[src/rtl/branch_cond_pkg.sv]
// Shared types for the branch condition unit: condition codes, FSM states and the CC field width.
package branch_cond_pkg;

    localparam int CC_W = 3;

    typedef enum logic [2:0] {
        CC_EQ = 3'b000,
        CC_NE = 3'b001,
        CC_PL = 3'b010,
        CC_MI = 3'b011,
        CC_GT = 3'b100,
        CC_LE = 3'b101,
        CC_AL = 3'b110,
        CC_NV = 3'b111
    } cond_code_e;

    typedef enum logic [1:0] {
        IDLE   = 2'b00,
        WAIT_B = 2'b01,
        RESULT = 2'b10
    } bcu_state_e;

endpackage

[src/rtl/branch_cond_unit_cond_eval.sv]
// Combinational condition evaluator: tests a sign-extended (DATA_W+1)-bit value against a condition code.
module cond_eval
    import branch_cond_pkg::*;
#(
    parameter int DATA_W = 32
) (
    input  logic signed [DATA_W:0] value_i,
    input  cond_code_e             cc_i,
    output logic                   taken_o
);

    logic is_zero;
    logic is_neg;

    assign is_zero = (value_i == '0);
    assign is_neg  = value_i[DATA_W];

    always_comb begin
        taken_o = 1'b0;
        unique case (cc_i)
            CC_EQ:   taken_o = is_zero;
            CC_NE:   taken_o = !is_zero;
            CC_PL:   taken_o = !is_neg;
            CC_MI:   taken_o = is_neg;
            CC_GT:   taken_o = !is_neg && !is_zero;
            CC_LE:   taken_o = is_neg || is_zero;
            CC_AL:   taken_o = 1'b1;
            CC_NV:   taken_o = 1'b0;
            default: taken_o = 1'b0;
        endcase
    end

endmodule

[src/rtl/branch_cond_unit.sv]
// CON flag unit: evaluates a condition on one operand or on A-B, holding the result until acknowledged.
// Optional BRANCH_STATS_EN adds saturating evaluation/taken counters.
module branch_cond_unit
    import branch_cond_pkg::*;
#(
    parameter int DATA_W = 32,
    parameter int CC_W   = 3,
    parameter int STAT_W = 16
) (
    input  logic              clk,
    input  logic              reset_n,
    input  logic [CC_W-1:0]   cc_in,
    input  logic              two_op,
    input  logic [DATA_W-1:0] bus_in,
    input  logic              in_valid,
    output logic              in_ready,
    input  logic              abort,
    output logic              con_out,
    output logic              con_valid,
    input  logic              con_ack,
    output logic              busy
`ifdef BRANCH_STATS_EN
    ,
    output logic [STAT_W-1:0] eval_cnt,
    output logic [STAT_W-1:0] taken_cnt
`endif
);

    bcu_state_e        state_q;
    logic [DATA_W-1:0] opa_q;
    cond_code_e        cc_q;
    logic              con_q;

    logic                   transfer;
    logic                   eval_fire;
    logic signed [DATA_W:0] bus_ext;
    logic signed [DATA_W:0] opa_ext;
    logic signed [DATA_W:0] eval_value_d;
    cond_code_e             eval_cc_d;
    logic                   taken_d;

    assign in_ready  = (state_q != RESULT);
    assign con_valid = (state_q == RESULT);
    assign busy      = (state_q != IDLE);
    assign con_out   = con_q;

    // abort overrides any operand offered in the same cycle
    assign transfer  = in_valid && in_ready && !abort;
    assign eval_fire = transfer && ((state_q == WAIT_B) || (state_q == IDLE && !two_op));

    assign bus_ext = {bus_in[DATA_W-1], bus_in};
    assign opa_ext = {opa_q[DATA_W-1], opa_q};

    // One extra bit on the difference keeps the sign correct when A-B overflows DATA_W
    always_comb begin
        eval_value_d = bus_ext;
        eval_cc_d    = cond_code_e'(cc_in);
        if (state_q == WAIT_B) begin
            eval_value_d = opa_ext - bus_ext;
            eval_cc_d    = cc_q;
        end
    end

    cond_eval #(
        .DATA_W (DATA_W)
    ) u_cond_eval (
        .value_i (eval_value_d),
        .cc_i    (eval_cc_d),
        .taken_o (taken_d)
    );

    always_ff @(posedge clk or negedge reset_n) begin
        if (!reset_n) begin
            state_q <= IDLE;
            opa_q   <= '0;
            cc_q    <= CC_EQ;
            con_q   <= 1'b0;
        end else if (abort) begin
            state_q <= IDLE;
        end else begin
            unique case (state_q)
                IDLE: begin
                    if (transfer) begin
                        if (two_op) begin
                            opa_q   <= bus_in;
                            cc_q    <= cond_code_e'(cc_in);
                            state_q <= WAIT_B;
                        end else begin
                            con_q   <= taken_d;
                            state_q <= RESULT;
                        end
                    end
                end
                WAIT_B: begin
                    if (transfer) begin
                        con_q   <= taken_d;
                        state_q <= RESULT;
                    end
                end
                RESULT: begin
                    if (con_ack) begin
                        state_q <= IDLE;
                    end
                end
                default: state_q <= IDLE;
            endcase
        end
    end

`ifdef BRANCH_STATS_EN
    logic [STAT_W-1:0] eval_cnt_q;
    logic [STAT_W-1:0] taken_cnt_q;

    assign eval_cnt  = eval_cnt_q;
    assign taken_cnt = taken_cnt_q;

    always_ff @(posedge clk or negedge reset_n) begin
        if (!reset_n) begin
            eval_cnt_q  <= '0;
            taken_cnt_q <= '0;
        end else if (eval_fire) begin
            if (eval_cnt_q != '1) begin
                eval_cnt_q <= eval_cnt_q + 1'b1;
            end
            if (taken_d && (taken_cnt_q != '1)) begin
                taken_cnt_q <= taken_cnt_q + 1'b1;
            end
        end
    end
`endif

endmodule
[config.mk]
export PLATFORM = ihp-sg13g2
export DESIGN_NAME = branch_cond_unit
export DESIGN_NICKNAME = d
export VERILOG_FILES = /design/src/rtl/branch_cond_pkg.sv /design/src/rtl/branch_cond_unit_cond_eval.sv /design/src/rtl/branch_cond_unit.sv
export SDC_FILE = /design/constraint.sdc
export NUM_CORES = 1
export LEC_CHECK = 0
export BUFFER_PORTS_ARGS = -buffer_cell sg13g2_buf_2
export CORE_ASPECT_RATIO = 1.5
export CORE_UTILIZATION = 55
export DETAILED_ROUTE_END_ITERATION = 10
export PLACE_DENSITY = 0.84
export SYNTH_ARGS = -nofsm -noshare
export SYNTH_HDL_FRONTEND = slang
export SYNTH_SLANG_ARGS = --single-unit
export TNS_END_PERCENT = 20
[constraint.sdc]
create_clock -name clk -period 3.2 [get_ports clk]
set_input_delay 0.32 -clock clk [delete_from_list [all_inputs] [get_ports clk]]
set_output_delay 0.32 -clock clk [all_outputs]
set_load 0.05 [all_outputs]
Word level (Yosys, flattened, before mapping) --
Cells that the tools add are included.
Operators by class: divide/modulo/power cells 0, multipliers 0, reduce and logical (&&, ||, !) cells 15, eq/ne operators 16, $lt $le $gt $ge 0, shift-type cells 0, mux-type cells 13, bitwise operators 1, add/subtract/negate cells 1
Operators by type and width (number):
- 33-bit zero test | 1
- 33-bit two-way mux | 1
- 32-bit by 32-bit subtractor with 33-bit output | 1
- 3-bit equality test (second input constant) | 4
- 2-bit two-way mux | 5
- 2-bit != test (second input constant) | 4
- 1-bit one-hot mux with 8 select lines | 1
- 3-bit by 2-bit equality test with 1-bit output (second input constant) | 2
- 3-bit != test (second input constant) | 2
- 2-bit one-hot mux with 3 select lines | 1
- 5-bit AND reduction | 1
- 4-bit AND reduction | 1
- 2-bit nonzero test | 2
- 3-bit by 1-bit equality test with 1-bit output (second input constant) | 1
- 1-bit logical AND | 3
- 1-bit zero test | 3
- 3-bit zero test | 1
- 1-bit two-way mux | 3
- 3-bit two-way mux | 1
- 3-bit by 2-bit != test with 1-bit output (second input constant) | 1
- 3-bit AND reduction | 1
- 2-bit by 1-bit equality test with 1-bit output (second input constant) | 1
- 2-bit equality test (second input constant) | 1
- 2-bit zero test | 1
- other kinds (3) | 3
Storage, ports and cells: memories 0, word-level logic and storage cells 50, register bits 38, RAM bits 0, input port bits 41, memory bits (read-only) 0, bits in latches 0

Depth between registers and ports, before layout --
Gate-level depths: netlist (run 1).
depth in word-level cells 9, depth in mapped cells 16, gate-level depth less buffers 13

Modules after synthesis --
From an unflattened synthesis (run 1), not the netlist that was laid out.
Unflattened totals: cells, all modules 497, area, all modules 6584.4 um2
Modules (own cells, without submodules):
- branch_cond_unit | instances 1, area an instance 6277.7 um2, cells each 476
- cond_eval | instances 1, area an instance 306.6 um2, cells each 21

Worst setup path after synthesis (run 1) --
No wires, ideal clock.
kind input-to-reg, start point in bus_in[9], end point reg con_q, in the netlist con_out, path slack 1043 ps, setup time 121 ps, arrival 2036 ps, data required time 3079 ps, path buffers 3, stages on the path 16, path through nand2b_1 > buf_4 > o21ai_1 > and2_1 > buf_2 > nand2_1 > and3_1 > a221oi_1 > buf_4 > o21ai_1 > and2_1 > a221oi_1 > and4_1 > nor3_2 > or4_1 > nand4_1
On the way: longest elaborated chain between the ends 9, elaborated cells on any way between the ends 12, those cells by class 1 x add/sub; 6 x mux; 5 x reduce/logical
RTL lines:
- start, declared | line branch_cond_unit.sv:14 | input logic [DATA_W-1:0] bus_in,
- 32-bit by 32-bit subtractor with 33-bit output | line branch_cond_unit.sv:59 | eval_value_d = opa_ext - bus_ext;
- 33-bit two-way mux (*) | line branch_cond_unit.sv:58 | if (state_q == WAIT_B) begin
- 33-bit zero test | line branch_cond_unit_cond_eval.sv:15 | assign is_zero = (value_i == '0);
- 1-bit zero test | line branch_cond_unit_cond_eval.sv:22, branch_cond_unit_cond_eval.sv:25
- 1-bit logical AND | line branch_cond_unit_cond_eval.sv:25 | CC_GT: taken_o = !is_neg && !is_zero;
- 1-bit one-hot mux with 8 select lines (*) | line branch_cond_unit_cond_eval.sv:20 | unique case (cc_i)
- 1-bit two-way mux | line branch_cond_unit.sv:84 | if (two_op) begin
- 1-bit two-way mux | line branch_cond_unit.sv:83 | if (transfer) begin
- 1-bit one-hot mux with 2 select lines (*) | line branch_cond_unit.sv:81 | unique case (state_q)
- end signal, assigned | line branch_cond_unit.sv:89 | con_q <= taken_d;
- end signal, assigned | line branch_cond_unit.sv:96 | con_q <= taken_d;
- end, declared | line branch_cond_unit.sv:32 | logic con_q;
Every way passes the cells marked *; elsewhere a longest branch is shown, timed or not. The select of a mux whose other input is x is not followed. A chain may end at the register's enable or synchronous reset.

Worst setup path in the final report (run 1) --
start point reg opa_q[9], end point reg con_q, in the netlist con_out
On the way: longest elaborated chain between the ends 9, elaborated cells on any way between the ends 12, those cells by class 1 x add/sub; 6 x mux; 5 x reduce/logical
RTL lines:
- start, declared | line branch_cond_unit.sv:30 | logic [DATA_W-1:0] opa_q;
- start signal, assigned | line branch_cond_unit.sv:85 | opa_q <= bus_in;
- 32-bit by 32-bit subtractor with 33-bit output (*) | line branch_cond_unit.sv:59
- 33-bit two-way mux (*) | line branch_cond_unit.sv:58
- 33-bit zero test | line branch_cond_unit_cond_eval.sv:15
- 1-bit zero test | line branch_cond_unit_cond_eval.sv:22, branch_cond_unit_cond_eval.sv:25
- 1-bit logical AND | line branch_cond_unit_cond_eval.sv:25
- 1-bit one-hot mux with 8 select lines (*) | line branch_cond_unit_cond_eval.sv:20
- 1-bit two-way mux | line branch_cond_unit.sv:84
- 1-bit two-way mux | line branch_cond_unit.sv:83
- 1-bit one-hot mux with 2 select lines (*) | line branch_cond_unit.sv:81
Marked as above.

==> flow_summary.ini, run 1 <==
[status]
status = finished clean

[cells_and_area]
drive_gt1_share_pct = 12.1
insertedDiodeCount = 0
syn_to_final_growth_pct = 5.46
fillers = 764
finalNetCount = 667
utilization_pct = 59.4

[synthesis]
yosysSeqAreaShare_pct = 25.1
syn-num-nets = 628
synth.area.top_cells = dfrbpq_1, mux2_1, o21ai_1
synth_top_area_share_pct = 25.1
netlist-cell-type-count = 36
syn_area_per_cell_um2 = 12.6
synth-seq-cells = 38
synthCells = 587
netlist_area_um2 = 7410
synth_warnings = 1
synth_top_area_cell = dfrbpq_1

[placement]
gp_congestion = 0.473
dp_hpwl_um = 12900
io_buffers = 44

[sta]
clock.fmax_mhz = 380
clock_skew_ns = 0.00520
slew_headroom_pct = 78.0
slew_violations = 0
tightest_slew_ns = 0.553
hold_violations = 0
fin_crit_ns = 2.63
setup_viol = 0
drv_fanout = 0
tns_ns = 0
final.period_utilization_pct = 82.3
rsz0062_at_grt = false

[clock_tree]
clkTransAtPathRegs_ns = 0.03
cts_made_buffers = 9
root_buffer = buf_8
cts.sinks = 38
cts_tree = built
post-cts-setup-buffer-count = 0
cts-resized-gates = 0
ctsHoldBuffers = 0
cts_buffer_depth = 2
clk_latency_ns = 0.18
htree_levels = 3

[pwr]
pwr_density_cell_nw_per_um2 = 254
leakage_nw = 367
peakVddDrop_mv = 2.32

[worst_setup_path]
cpPeakStageDelay_ns = 0.46
cp_max_fo = 7
crit_path_cell_trace = nand2b_1 > o21ai_1 > and2_1 > nand2_1 > and3_1 > a221oi_1 > o21ai_1 > and2_1 > a221oi_1 > and4_1 > nor3_2 > or4_1 > nand4_1
critPathTopFamily = simple AND/OR/NAND/NOR gates
critPathBufInv = 0
slowest_stage = a221oi_1
worstRegToRegCells = 13
cp.required_ns = 3.26
worst-setup-path-type = register to register
worstSetupEndpointType = register
critPathLaunchType = register
crit_arrival_ns = 2.70
cp_num_cells = 13

[route]
metal2_length_um = 8840
vias = 4436
drtIter0Drc = 339
drt_wl_total_um = 15900
wl_metal4_um = 1550
dr.pass1.iters = 5
wl_metal3_um = 5470
drc = 0
avgRoutedWirePerCell_um = 25.4
ant_nets = 0
avgViaCountPerCell = 7.09

[floorplanning]
die_y_um = 177
die_x_um = 130
num_io_pins = 45
start_util_pct = 56.3
placementRows = 37
taps = 0
die_area_um2 = 23000
core_um2 = 13200

[min_path]
whs_path_depth = 1
holdCritPathClass = register to register

[global_route]
gr-total-overflow = 0
first_global_vias = 4114
antenna_found_initial = 0
grt.busiest_layer = Metal2
grt_pass1_wl_um = 25300
use_metal3_pct = 11.3
globalRoutemetal4Util_pct = 0.998
use_metal2_pct = 28.5
grt.total_usage_pct = 9.54
grt_max_degree = 9

[job]
max-cap-violations = 0
[layer usage]
| metal | vias up | part of all wire [%] |
|---|---|---|
| Metal1 | 2176 | - |
| Metal2 | 2022 | 56 |
| Metal3 | 234 | 34 |
| Metal4 | 4 | 9.8 |
| Metal5 | - | 0.063 |
[registers in the layout, indices dropped and copies added (netlist names)]
signal,count
opa_q,32
cc_q,3
state_q,2
con_out,1
[where the power goes]
group	internal (mW)	switching, mW
Clock	0.208	0.137
Sequential	0.781	0.0807
Combinational	0.337	0.444
Total	1.33	0.661
[placed cells by master, fill, tap and decap left out, types with 26 or more instances in the layout]
cell type   n
buf_2      44
inv_1      30
o21ai_1    60
nor2_1     43
a21oi_1    26
nand2_1    72
mux2_1     34
nor2b_1    30
dfrbpq_1   38
nand2b_1   40
[final timing paths]
| check | from | endpoint | slack (ns) |
|---|---|---|---|
| setup / recovery | opa_q[9] | con_out | 0.57 |
| hold / removal | cc_q[2] | cc_q[2] | 0.33 |
| setup reg to reg | opa_q[9] | con_out | 0.57 |
| hold reg to reg | cc_q[2] | cc_q[2] | 0.33 |
| max in group asynchronous | reset_n | opa_q[0] | 2.06 |
| min in group asynchronous | reset_n | opa_q[20] | 0.36 |
[cells in the mapped netlist]
master / count
buf_2: 9
nand2b_1: 40
a21oi_2: 4
a21o_1: 9
buf_1: 13
and2_1: 10
or4_1: 2
and3_1: 3
nor2_2: 1
dfrbpq_1: 38
nor2_1: 43
buf_8: 3
and4_1: 4
a221oi_1: 17
or2_1: 8
nor2b_1: 30
xnor2_1: 12
or3_1: 4
o21ai_1: 60
a21oi_1: 26
nor2b_2: 4
mux2_1: 34
nor3_1: 19
nand2_1: 72
nand2_2: 3
nand3_1: 17
nand3b_1: 8
nand4_1: 15
nand2b_2: 3
nor3_2: 5
a22oi_1: 9
inv_1: 28
xor2_1: 6
buf_4: 5
nor4_2: 3
nor4_1: 20
[through the flow]
stage               worst slack, ns  instances  hold slack (ns)  power, mW  instance area (µm²)
finish                        0.566        626            0.325       1.99                 7820
floorplan                      1.04        587            0.291       1.47                 7410
global route                  0.370        626            0.338       2.10                 7820
detailed placement            0.442        615            0.318       1.63                 7590
global placement              0.546        615            0.301       1.60                 7590
CTS                           0.612        626            0.326       1.98                 7820
[final cells by class]
cell class | count | area, µm² | share of cell area (%)
Multi-Input combinational cell | 491 | 5080 | 65.0
Inverter | 28 | 152 | 1.95
Timing Repair Buffer | 58 | 501 | 6.41
Sequential cell | 38 | 1860 | 23.8
Clock inverter | 2 | 10.9 | 0.139
Clock buffer | 9 | 212 | 2.72
[logic make-up after synthesis]
family / share of synthesized area [%]
compound gates: 17.5
mux: 8.32
flops: 25.1
buf+inv: 6.37
simple gates: 39.2
xor+xnor: 3.53
Power figures use the tool's default switching activity.
==> run 2: changes to the inputs <==
Settings changed: PLACE_DENSITY 0.84 to 0.87.
Clock period 3.2 ns to 2.2 ns, I/O delays scaled along.
==> run 2 against run 1 <==
The flow now finishes with violations (negative setup slack). Via count is 7.9% higher. Global-route usage is 0.48 points higher. Wire length is 7.0% higher. Clock power is 43% higher. Count of clock-buffer cells in the layout stayed put. Worst setup slack worse by 0.60 ns. Die area stayed put. Register-to-register slack worse by 0.60 ns. Flip-flop and latch count stayed put. Combinational power is 66% higher. Hold slack worse by 0.081 ns. Non-clock buffer count is 72 higher. Critical endpoint unchanged.
==> flow_summary.ini, run 2 (synthesis results as in run 1) <==
[worst_setup_path]
worstReg2RegEnd = con_out
cp.required_ns = 2.26
worstRegToRegCells = 15
cp-startpoint = opa_q[0]
critPathLaunchType = register
worst-setup-path-type = register to register
rrSetupSlack_ns = -0.03
crit_arrival_ns = 2.29
cp_max_fo = 4
worstSetupEndpointType = register
worstSetupEndpoint = con_out
rr_startpoint = opa_q[0]

[cells_and_area]
fillers = 692
largest_register = opa_q
largest_reg_flops = 32
mostFrequentLayoutCell = buf_1
utilization_pct = 64.4
syn_to_final_growth_pct = 14.3
finalNetCount = 739
drive_gt1_share_pct = 15.6
insertedDiodeCount = 0
layout_common_cells = buf_1, nand2_1, o21ai_1
reg_top3 = opa_q: 32 flops, cc_q: 3 flops, state_q: 2 flops
finalNonFillerCells = 698

[min_path]
holdCritPathClass = primary input to register

[floorplanning]
num_io_pins = 45
taps = 0
die_x_um = 130
die_y_um = 177
start_util_pct = 56.3
placementRows = 37
core_um2 = 13200
die_area_um2 = 23000

[route]
dr.pass1.iters = 5
ant_nets = 0
drtIter0Drc = 509
drt_wl_total_um = 17000
drc = 0
avgRoutedWirePerCell_um = 24.3
avgViaCountPerCell = 6.86
vias = 4787

[status]
status = finished with violations
violations = negative setup slack

[sta]
hold_slack_ns = 0.244
hold_violations = 0
tns_ns = -0.0320
setup_viol = 1
final.period_utilization_pct = 101
slew_violations = 0
timing.final.ws_setup_ns = -0.0320
rsz0062_at_grt = true
fin_crit_ns = 2.23
clock.fmax_mhz = 448
slew_headroom_pct = 86.4
tightest_slew_ns = 0.341
clock_skew_ns = 0.00401
drv_fanout = 0

[pwr]
seqPwrFrac_pct = 41.1
p_sw_share_pct = 33.5
total_power_mw = 3.05
pwr-share-comb_pct = 42.7
internal_power_mw = 2.03
peakVddDrop_mv = 2.79
pwr_density_cell_nw_per_um2 = 360
clkPwrFrac_pct = 16.2
leakage_nw = 340
switchingPower_mw = 1.02

[placement]
dp.cells = 665
gp_congestion = 0.520
dp_hpwl_um = 13400
io_buffers = 44

[clock_tree]
clkTransAtPathRegs_ns = 0.03
cts_buffer_depth = 2
cts_tree = built
cts_made_buffers = 9
cts.sinks = 38
root_buffer = buf_8
clk_latency_ns = 0.17
htree_levels = 3

[global_route]
first_global_vias = 4300
use_metal2_pct = 30.3
gr-total-overflow = 0
grt.total_usage_pct = 10.0
antenna_found_initial = 0
use_metal3_pct = 11.8
grt.busiest_layer = Metal2
grt_pass1_wl_um = 26700
globalRoutemetal4Util_pct = 0.915
grt_max_degree = 9

[job]
max-cap-violations = 0
==> run 2: per-layer routing <==
metal | routed length [µm] | share of wire, % | vias up
Metal5 | 4 | 0.024 | -
Metal4 | 1960 | 12 | 6
Metal3 | 5830 | 34 | 291
Metal2 | 9200 | 54 | 2165
Metal1 | - | - | 2325
==> run 2: layout make-up <==
cell class                 instances  area [µm²]  share of cell area, %
sequential                        38        1880                   22.1
clock inverter                     2        10.9                  0.129
multi-input combinational        491        5160                   60.9
timing repair buffer             130        1060                   12.5
inverter                          28         152                   1.80
clock buffer                       9         212                   2.51
==> run 2: stage by stage <==
step	area [µm²]	setup WS [ns]
2_1_floorplan	7410	0.143
3_3_place_gp	7970	-0.0684
3_5_place_dp	7970	-0.139
4_1_cts	8280	0.00322
5_1_grt	8470	-0.183
6_report	8470	-0.0320
==> run 2: how the worst min path moves through the flow <==
stage / startpoint / slack, ns / depth (start not counted) / to
floorplan: opa_q[22] / 0.29 / 2 / opa_q[22]
global placement: opa_q[8] / 0.30 / 2 / opa_q[8]
detailed placement: opa_q[8] / 0.31 / 2 / opa_q[8]
CTS: con_ack / 0.23 / 3 / state_q[1]
global route: con_ack / 0.24 / 3 / state_q[1]
finish: con_ack / 0.24 / 3 / state_q[1]
==> run 2: power by group through the flow <==
stage / clock network (mW) / logic (mW) / registers (mW)
3_5_place_dp: 0 / 1.19 / 1.25
5_1_grt: 0.537 / 1.42 / 1.28
6_report: 0.495 / 1.30 / 1.26
3_3_place_gp: 0 / 1.15 / 1.25
2_1_floorplan: 0 / 0.923 / 1.21
4_1_cts: 0.506 / 1.21 / 1.25
==> run 2: repair_timing <==
item,CTS,global route
gates resized for setup,5,24
setup buffers,9,13
hold endpoints to repair,0,0
pin swaps,10,27
hold buffers,0,0
setup endpoints to repair,1,1
==> run 2: critical path: stages (launching register included) <==
cell      delay (ns)
dfrbpq_1        0.18
nand2b_2        0.14
a21oi_2         0.10
nor3_2          0.07
o21ai_1         0.19
buf_1           0.12
buf_1           0.07
nand2_1         0.10
mux2_1          0.17
nor4_2          0.14
nand4_1         0.18
nor4_2          0.17
a21oi_2         0.09
nor3_2          0.14
mux2_1          0.20
nand4_1         0.04
==> run 3: changes to the inputs <==
Settings changed: PLACE_DENSITY 0.87 to 0.8, RECOVER_POWER from default to 100.
==> run 3 against run 2 <==
Sequential power is essentially flat. Combinational power is essentially flat. Die area is the same. The flow still finishes with violations (negative setup slack). Critical endpoint unchanged. Total power shrank 0.94%. Core utilization grew 0.54 points. Critical path depth grew 6. Worst setup slack lost 0.10 ns. Clock power grew 1%. Final cell count grew 3.6%.
==> flow_summary.ini, run 3 (synthesis results as in run 1) <==
[pwr]
pwr_density_cell_nw_per_um2 = 354
peakVddDrop_mv = 3.91
leakage_nw = 330

[global_route]
first_global_vias = 4396
gr-total-overflow = 0
antenna_found_initial = 0
grt_max_degree = 9
grt.total_usage_pct = 10.3
grt_pass1_wl_um = 27300

[worst_setup_path]
worstSetupEndpointType = register
worstReg2RegEnd = con_out
cp_max_fo = 5
rr_startpoint = opa_q[8]
worstRegToRegCells = 21
rrSetupSlack_ns = -0.13
critPathLaunchType = register
worst-setup-path-type = register to register
cp.required_ns = 2.24
crit_arrival_ns = 2.37

[status]
status = finished with violations
violations = negative setup slack

[cells_and_area]
largest_register = opa_q
layout_common_cells = buf_1, nand2_1, o21ai_1
syn_to_final_growth_pct = 15.3
fillers = 721
insertedDiodeCount = 0
mostFrequentLayoutCell = buf_1
drive_gt1_share_pct = 11.3
reg_top3 = opa_q: 32 flops, cc_q: 3 flops, state_q: 2 flops
largest_reg_flops = 32
finalNetCount = 764
utilization_pct = 64.9
finalNonFillerCells = 723

[floorplanning]
die_y_um = 177
num_io_pins = 45
start_util_pct = 56.3
placementRows = 37
taps = 0
core_um2 = 13200
die_x_um = 130
die_area_um2 = 23000

[clock_tree]
cts_tree = built
clk_latency_ns = 0.18
htree_levels = 3
cts_buffer_depth = 2
clkTransAtPathRegs_ns = 0.03
root_buffer = buf_8
cts_made_buffers = 9
cts.sinks = 38

[sta]
final.period_utilization_pct = 106
clock.fmax_mhz = 429
timing.final.ws_setup_ns = -0.132
rsz0062_at_grt = true
hold_violations = 0
tightest_slew_ns = 0.303
clock_skew_ns = 0.00335
setup_viol = 1
drv_fanout = 0
slew_violations = 0
slew_headroom_pct = 87.9
fin_crit_ns = 2.33

[route]
drc = 0
drtIter0Drc = 474
dr.pass1.iters = 4
ant_nets = 0
avgViaCountPerCell = 6.63
drt_wl_total_um = 17100
avgRoutedWirePerCell_um = 23.6
vias = 4795

[min_path]
holdPathEnd = state_q[1]
whs_path_depth = 3
holdCritPathClass = primary input to register
hold_path.startpoint = con_ack

[placement]
dp_hpwl_um = 13700
dp.cells = 684
gp_congestion = 0.488
io_buffers = 44

[job]
max-cap-violations = 0
[run 3: cell types whose count changed in the layout (fill, tap and decap cells not counted), sizes merged]
cell and change:
buf +25
[run 3: per-layer routing]
metal / GRT usage, % / wire length [µm] / up-vias / share of wire, %
Metal5: 0 / 24 / - / 0.14
Metal4: 1.37 / 1860 / 6 / 11
Metal3: 12.0 / 5740 / 293 / 34
Metal2: 31.0 / 9450 / 2124 / 55
Metal1: - / - / 2372 / -
[run 3: where the power goes]
part	total [mW]	switching (mW)	internal, mW
logic	1.27	0.694	0.578
clock network	0.501	0.198	0.303
registers	1.25	0.112	1.14
total	3.02	1.00	2.02
[run 3: metrics by stage]
step	instance area [µm²]	setup slack (ns)	hold slack [ns]	TNS [ns]	total power, mW
floorplan	7410	0.143	0.291	0	2.14
global placement	8110	-0.0791	0.309	-0.0791	2.42
detailed placement	8110	-0.139	0.310	-0.139	2.45
CTS	8400	0.00376	0.237	0	2.99
global route	8540	-0.248	0.236	-0.248	3.22
finish	8540	-0.132	0.249	-0.132	3.02
[run 3: cell type report]
| cell class | count | area, µm² | area share (%) |
|---|---|---|---|
| multi-input combinational | 491 | 5100 | 59.7 |
| sequential | 38 | 1870 | 21.9 |
| timing repair buffer | 155 | 1200 | 14.1 |
| clock buffer | 9 | 212 | 2.49 |
| inverter | 28 | 152 | 1.78 |
| clock inverter | 2 | 10.9 | 0.127 |
[run 3: worst max path at each step]
stage	startpoint	endpoint	slack, ns	cells past startpoint
finish	opa_q[8]	con_out	-0.13	21
global route	opa_q[8]	con_out	-0.25	21
CTS	opa_q[0]	con_out	0.004	15
detailed placement	bus_in[8]	con_out	-0.14	15
global placement	bus_in[8]	con_out	-0.08	15
floorplan	bus_in[9]	con_out	0.14	16
[run 3: critical path, cell delays in order (launching register included)]
cell and delay [ns]:
dfrbpq_2 0.20, buf_1 0.08, buf_1 0.09, buf_1 0.08, buf_1 0.07, buf_1 0.06
buf_1 0.06, buf_1 0.07, buf_1 0.06, buf_1 0.07, buf_1 0.06, buf_1 0.07
buf_1 0.12, or3_1 0.12, mux2_1 0.11, and4_1 0.16, nand4_1 0.14, nor4_2 0.12
a21oi_1 0.10, nor3_2 0.13, or4_1 0.13, nand4_1 0.11
[run 3: timing repair]
item	CTS	global route
gates resized for setup	4	4
setup endpoints to repair	1	1
setup buffers	9	19
pin swaps	9	13
hold buffers	0	0
